File: src/rtl/benes_pkg.sv
// Shared sizing, stage-row type and controller state encoding for the Benes
// network schedule controller.
package benes_pkg;

  localparam int N_PORTS    = 8;
  localparam int LOG2_N     = $clog2(N_PORTS);
  localparam int STAGES     = 2 * LOG2_N - 1;
  localparam int SW_PER_STG = N_PORTS / 2;
  localparam int NUM_CFG    = 4;
  localparam int CFG_AW     = $clog2(NUM_CFG);
  localparam int STG_AW     = $clog2(STAGES);

  typedef logic [SW_PER_STG-1:0] stage_row_t;

  typedef enum logic [1:0] {
    RUN   = 2'd0,
    DRAIN = 2'd1,
    CFG   = 2'd2
  } ctrl_state_e;

endpackage

File: src/rtl/benes_cfg_table.sv
// Permutation configuration table: one write port, one read port per stage.
// Each stage reads only its own row of the entry selected for that stage.
module benes_cfg_table
  import benes_pkg::*;
(
  input  logic                         clk,
  input  logic                         rst,
  input  logic                         we,
  input  logic [CFG_AW-1:0]            wr_addr,
  input  logic [STG_AW-1:0]            wr_stage,
  input  stage_row_t                   wr_data,
  input  logic [STAGES*CFG_AW-1:0]     rd_addr,
  output logic [STAGES*SW_PER_STG-1:0] rd_data
);

  stage_row_t mem [NUM_CFG][STAGES];

  // Stage indices with no matching row (>= STAGES) simply never hit a row.
  always_ff @(posedge clk or posedge rst) begin
    if (rst) begin
      for (int a = 0; a < NUM_CFG; a++) begin
        for (int s = 0; s < STAGES; s++) begin
          mem[a][s] <= '0;
        end
      end
    end else begin
      for (int a = 0; a < NUM_CFG; a++) begin
        for (int s = 0; s < STAGES; s++) begin
          if (we && (wr_addr == CFG_AW'(a)) && (wr_stage == STG_AW'(s))) begin
            mem[a][s] <= wr_data;
          end
        end
      end
    end
  end

  genvar gi;
  generate
    for (gi = 0; gi < STAGES; gi++) begin : g_rd
      assign rd_data[gi*SW_PER_STG +: SW_PER_STG] = mem[rd_addr[gi*CFG_AW +: CFG_AW]][gi];
    end
  endgenerate

endmodule

File: src/rtl/benes_sched_ctrl.sv
// Schedule controller for a pipelined Benes fabric: skews per-beat switch
// settings across stages and arbitrates exclusive table-write windows.
module benes_sched_ctrl
  import benes_pkg::*;
(
  input  logic                         clk,
  input  logic                         rst,
  input  logic                         cfg_req,
  output logic                         cfg_gnt,
  input  logic                         cfg_we,
  input  logic [CFG_AW-1:0]            cfg_addr,
  input  logic [STG_AW-1:0]            cfg_stage,
  input  logic [SW_PER_STG-1:0]        cfg_bits,
  input  logic                         in_valid,
  input  logic [CFG_AW-1:0]            in_sel,
  output logic                         in_ready,
  output logic [STAGES*SW_PER_STG-1:0] sw_set,
  output logic                         out_valid,
  output logic                         busy
);

  ctrl_state_e state_reg, state_next;

  logic                         accept;
  logic [STAGES:1]              vld_reg;
  logic [CFG_AW-1:0]            sel_reg [1:STAGES-1];
  logic [STAGES-1:0]            row_vld;
  logic [STAGES*CFG_AW-1:0]     row_sel;
  logic [STAGES*SW_PER_STG-1:0] tbl_data;

  always_ff @(posedge clk or posedge rst) begin
    if (rst) begin
      state_reg <= RUN;
    end else begin
      state_reg <= state_next;
    end
  end

  always_comb begin
    state_next = state_reg;
    unique case (state_reg)
      RUN:     if (cfg_req) state_next = DRAIN;
      DRAIN:   if (!busy) state_next = CFG;
      CFG:     if (!cfg_req) state_next = RUN;
      default: state_next = RUN;
    endcase
  end

  // Ready is withheld the cycle a request appears and while reset is held.
  assign in_ready = (state_reg == RUN) && !cfg_req && !rst;
  assign cfg_gnt  = (state_reg == CFG);
  assign accept   = in_valid && in_ready;

  // Stage 0 uses the incoming beat directly; stage s uses the beat accepted s cycles ago.
  always_ff @(posedge clk or posedge rst) begin
    if (rst) begin
      vld_reg <= '0;
      for (int s = 1; s < STAGES; s++) begin
        sel_reg[s] <= '0;
      end
    end else begin
      vld_reg    <= {vld_reg[STAGES-1:1], accept};
      sel_reg[1] <= in_sel;
      for (int s = 2; s < STAGES; s++) begin
        sel_reg[s] <= sel_reg[s-1];
      end
    end
  end

  genvar gi;
  generate
    for (gi = 0; gi < STAGES; gi++) begin : g_row
      if (gi == 0) begin : g_head
        assign row_vld[gi]                   = accept;
        assign row_sel[gi*CFG_AW +: CFG_AW]  = in_sel;
      end else begin : g_tail
        assign row_vld[gi]                   = vld_reg[gi];
        assign row_sel[gi*CFG_AW +: CFG_AW]  = sel_reg[gi];
      end
      assign sw_set[gi*SW_PER_STG +: SW_PER_STG] =
        row_vld[gi] ? tbl_data[gi*SW_PER_STG +: SW_PER_STG] : '0;
    end
  endgenerate

  assign out_valid = vld_reg[STAGES];
  assign busy      = |vld_reg;

  benes_cfg_table u_table (
    .clk      (clk),
    .rst      (rst),
    .we       (cfg_gnt && cfg_we),
    .wr_addr  (cfg_addr),
    .wr_stage (cfg_stage),
    .wr_data  (cfg_bits),
    .rd_addr  (row_sel),
    .rd_data  (tbl_data)
  );

endmodule

File: config.mk
export PLATFORM = ihp-sg13g2
export DESIGN_NAME = benes_sched_ctrl
export DESIGN_NICKNAME = d
export VERILOG_FILES = /design/src/rtl/benes_pkg.sv /design/src/rtl/benes_cfg_table.sv /design/src/rtl/benes_sched_ctrl.sv
export SDC_FILE = /design/constraint.sdc
export NUM_CORES = 1
export LEC_CHECK = 0
export ABC_AREA = 0
export BUFFER_PORTS_ARGS = -buffer_cell sg13g2_buf_2
export CORE_MARGIN = 20
export CORE_UTILIZATION = 58
export CTS_CLUSTER_SIZE = 6
export DETAILED_ROUTE_END_ITERATION = 6
export GPL_ROUTABILITY_DRIVEN = 0
export PLACE_DENSITY = 0.92
export SYNTH_ARGS = -nofsm -noshare
export SYNTH_HDL_FRONTEND = slang
export SYNTH_HIERARCHICAL = 1
export SYNTH_SLANG_ARGS = --single-unit
File: constraint.sdc
create_clock -name clk -period 2.3 [get_ports clk]
set_input_delay 0.23 -clock clk [delete_from_list [all_inputs] [get_ports clk]]
set_output_delay 0.23 -clock clk [all_outputs]
set_load 0.05 [all_outputs]
==> flow_summary.toml <==
[final_layout]
drive_gt1_share_pct = 20.9
nets = 362
largest_reg_flops = 80
multi_input_area_sq_um = 2910
final_area_sq_um = 8520
num_antenna_cells = 0
nFillCells = 507
regArea_sq_um = 4650
area_growth_pct = 9.79

[pwr]
p_sw_w = 0.000642
p_per_area_nw_per_um2 = 468
switching_share_pct = 16.1
p_int_w = 0.00334
seqPwrFrac_pct = 67.6
irDropWorstVdd_v = 0.00357
leakage_nw = 325
clkPwrFrac_pct = 22.5
combPwrFrac_pct = 9.9
power_w = 0.00399

[route]
routedWlPerCell_um = 35.8
via_per_inst = 7.15
wl_metal3_um = 5280
firstDrtPassIters = 4
drt_wl_total_um = 12300
drt_iter0_drc = 82
num_vias = 2467
drc = 0
wl_metal2_um = 6790
route.metal4.wl_um = 282
ant_nets = 0

[sta]
worst_clock_skew_ps = 3.95
finalCritPeriodShare_pct = 65.9
fmax_mhz = 660
finalCriticalPeriod_ps = 1520
tns_ps = 0
setup_viol_count_final = 0
drv_fanout = 1
maxSlewHeadroom_pct = 83.6
final-max-slew-violation-count = 0
finalHoldViolCount = 0
worst-slew-pin-transition_ps = 411
rsz0062_at_grt = "no"
whs_ps = 58.8

[yosys]
synth_commonest_cells = "dfrbpq_1, mux2_1, and2_1"
yosysMostFrequentCell = "dfrbpq_1"
synth.avg_cell_area_sq_um = 27.8
yosysWarnings = 4
synth.distinct_cells = 24
ys_top_cells_by_area = "dfrbpq_1, mux2_1, mux4_1"
synthFlopType = "dfrbpq_1"
yosys.area.top_type_share_pct = 60.0
synth_top_area_cell = "dfrbpq_1"
synthCells = 279
seq_area_frac_synth_pct = 60.0
netlist_area_sq_um = 7760
synthesis.nets = 295
synth-seq-cells = 95

[floorplanning]
die-area_sq_um = 24200
taps = 0
rows = 29
coreArea_sq_um = 12600
initial_core_util_pct = 61.5
die_w_um = 156
ios = 40
die_h_um = 156

[critical_path]
cpLargestDelayFamily = "simple AND/OR/NAND/NOR gates"
r2r_start = "state_reg[1]"
worstPathMaxFanout = 8
path_class = "reg -> reg"
r2r_setup_slack_ps = 780
cp.required_ps = 2520
arrival_ps = 1730
path_cells = "inv_1, nor2_1, and2_1, nor2b_2, buf_1, nand4_1, mux2_1"
critPathBufInv = 2
cpPeakStageDelay_ps = 340
critPathLaunchType = "flop"
end_kind = "flop"
r2r_end = "u_table/mem[55]"
worst_path_max_delay_cell = "nand4_1"
r2r_cells = 7

[clocking]
clk_latency_ps = 330
h-tree-depth = 4
cts_hold_repair.buffers = 0
ctsResizeCount = 0
cts_root_buf = "buf_4"
cts_max_path_buffers = 2
cts_buffers = 17
cts_setup_buffers = 0
clkTransAtPathRegs_ps = 30
cts_tree = "built"
cts_sinks = 95

[grt]
grt_pass1_wl_um = 19300
grt_max_degree = 17
grt_pass1_vias = 2707
antenna_found_initial = 0
overflow = 0
grt_usage_pct = 7.24

[hold_path]
hold_class = "in -> reg"
whs_endpoint = "row_sel[2]"
holdCritStartpoint = "in_sel[0]"
whs_path_depth = 1

[placed_design]
dp_hpwl_um = 9430
io_buffers = 39
dpl_cell_area_sq_um = 8120

[run]
maxCapViolCount = 0

[run_status]
status = "finished with violations"
violations = "max-fanout violations"
## cells in the final DEF (no fill, tap or decap), drive strengths merged
cell,count
o21ai,1
buf,82
nand3,9
mux2,80
mux4,20
nor2b,6
a21o,1
and2,22
nor4,4
nand2b,3
and4,3
dfrbpq,95
nand2,3
inv,4
nand4,4
nor2,4
nor3,4
## final cells by class
| class | count | area share, % |
|---|---|---|
| sequential | 95 | 54.6 |
| multi-input combinational | 164 | 34.1 |
| timing repair buffer | 65 | 6.39 |
| clock buffer | 17 | 4.60 |
| inverter | 3 | 0.192 |
| clock inverter | 1 | 0.0639 |
## worst register-to-register path, stage by stage (launching register included)
cell      delay, ps
dfrbpq_1        190
inv_1            50
nor2_1          100
and2_1          180
nor2b_2         150
buf_1           170
nand4_1         340
mux2_1          210
## cell families (layout without fill, tap and decap cells)
group	count (synthesis)	in the layout	share of synthesized area [%]
flip-flops	95	95	60.0
AND/OR/NAND/NOR	62	62	8.70
AO/OA/AOI/OAI	2	2	0.281
buffers and inverters	20	86	2.55
multiplexers	100	100	28.5
## worst max path at each step
| stage | startpoint | to | slack (ps) | depth (start not counted) |
|---|---|---|---|---|
| 3_5_place_dp | state_reg[1] | u_table/mem[55] | 800 | 7 |
| 5_1_grt | state_reg[1] | u_table/mem[55] | 700 | 7 |
| 4_1_cts | state_reg[1] | u_table/mem[55] | 800 | 7 |
| 3_3_place_gp | state_reg[1] | u_table/mem[52] | 880 | 7 |
| 2_1_floorplan | rst | u_table/mem[0] | 470 | 1 |
| 6_report | state_reg[1] | u_table/mem[55] | 780 | 7 |
## metal layers
| layer | share of wire, % | track usage [%] |
|---|---|---|
| Metal2 | 55 | 18.5 |
| Metal3 | 43 | 11.1 |
| Metal4 | 2.3 | 0.286 |
| Metal5 | 0 | 0 |
## metrics by stage
step	utilization, %	setup slack, ps	std cells
2_1_floorplan	-	474	279
3_3_place_gp	64.3	881	327
3_5_place_dp	64.3	803	327
4_1_cts	67.5	799	345
5_1_grt	67.5	698	345
6_report	67.5	784	345
## power by group through the flow
stage	registers, W	clock network (W)	logic (W)
floorplan	0.00268	0	0.000322
global placement	0.00271	0	0.000380
detailed placement	0.00272	0	0.000392
CTS	0.00269	0.000920	0.000395
global route	0.00271	0.000969	0.000420
finish	0.00269	0.000898	0.000394
Note: power is estimated with default switching activity, not from simulation.
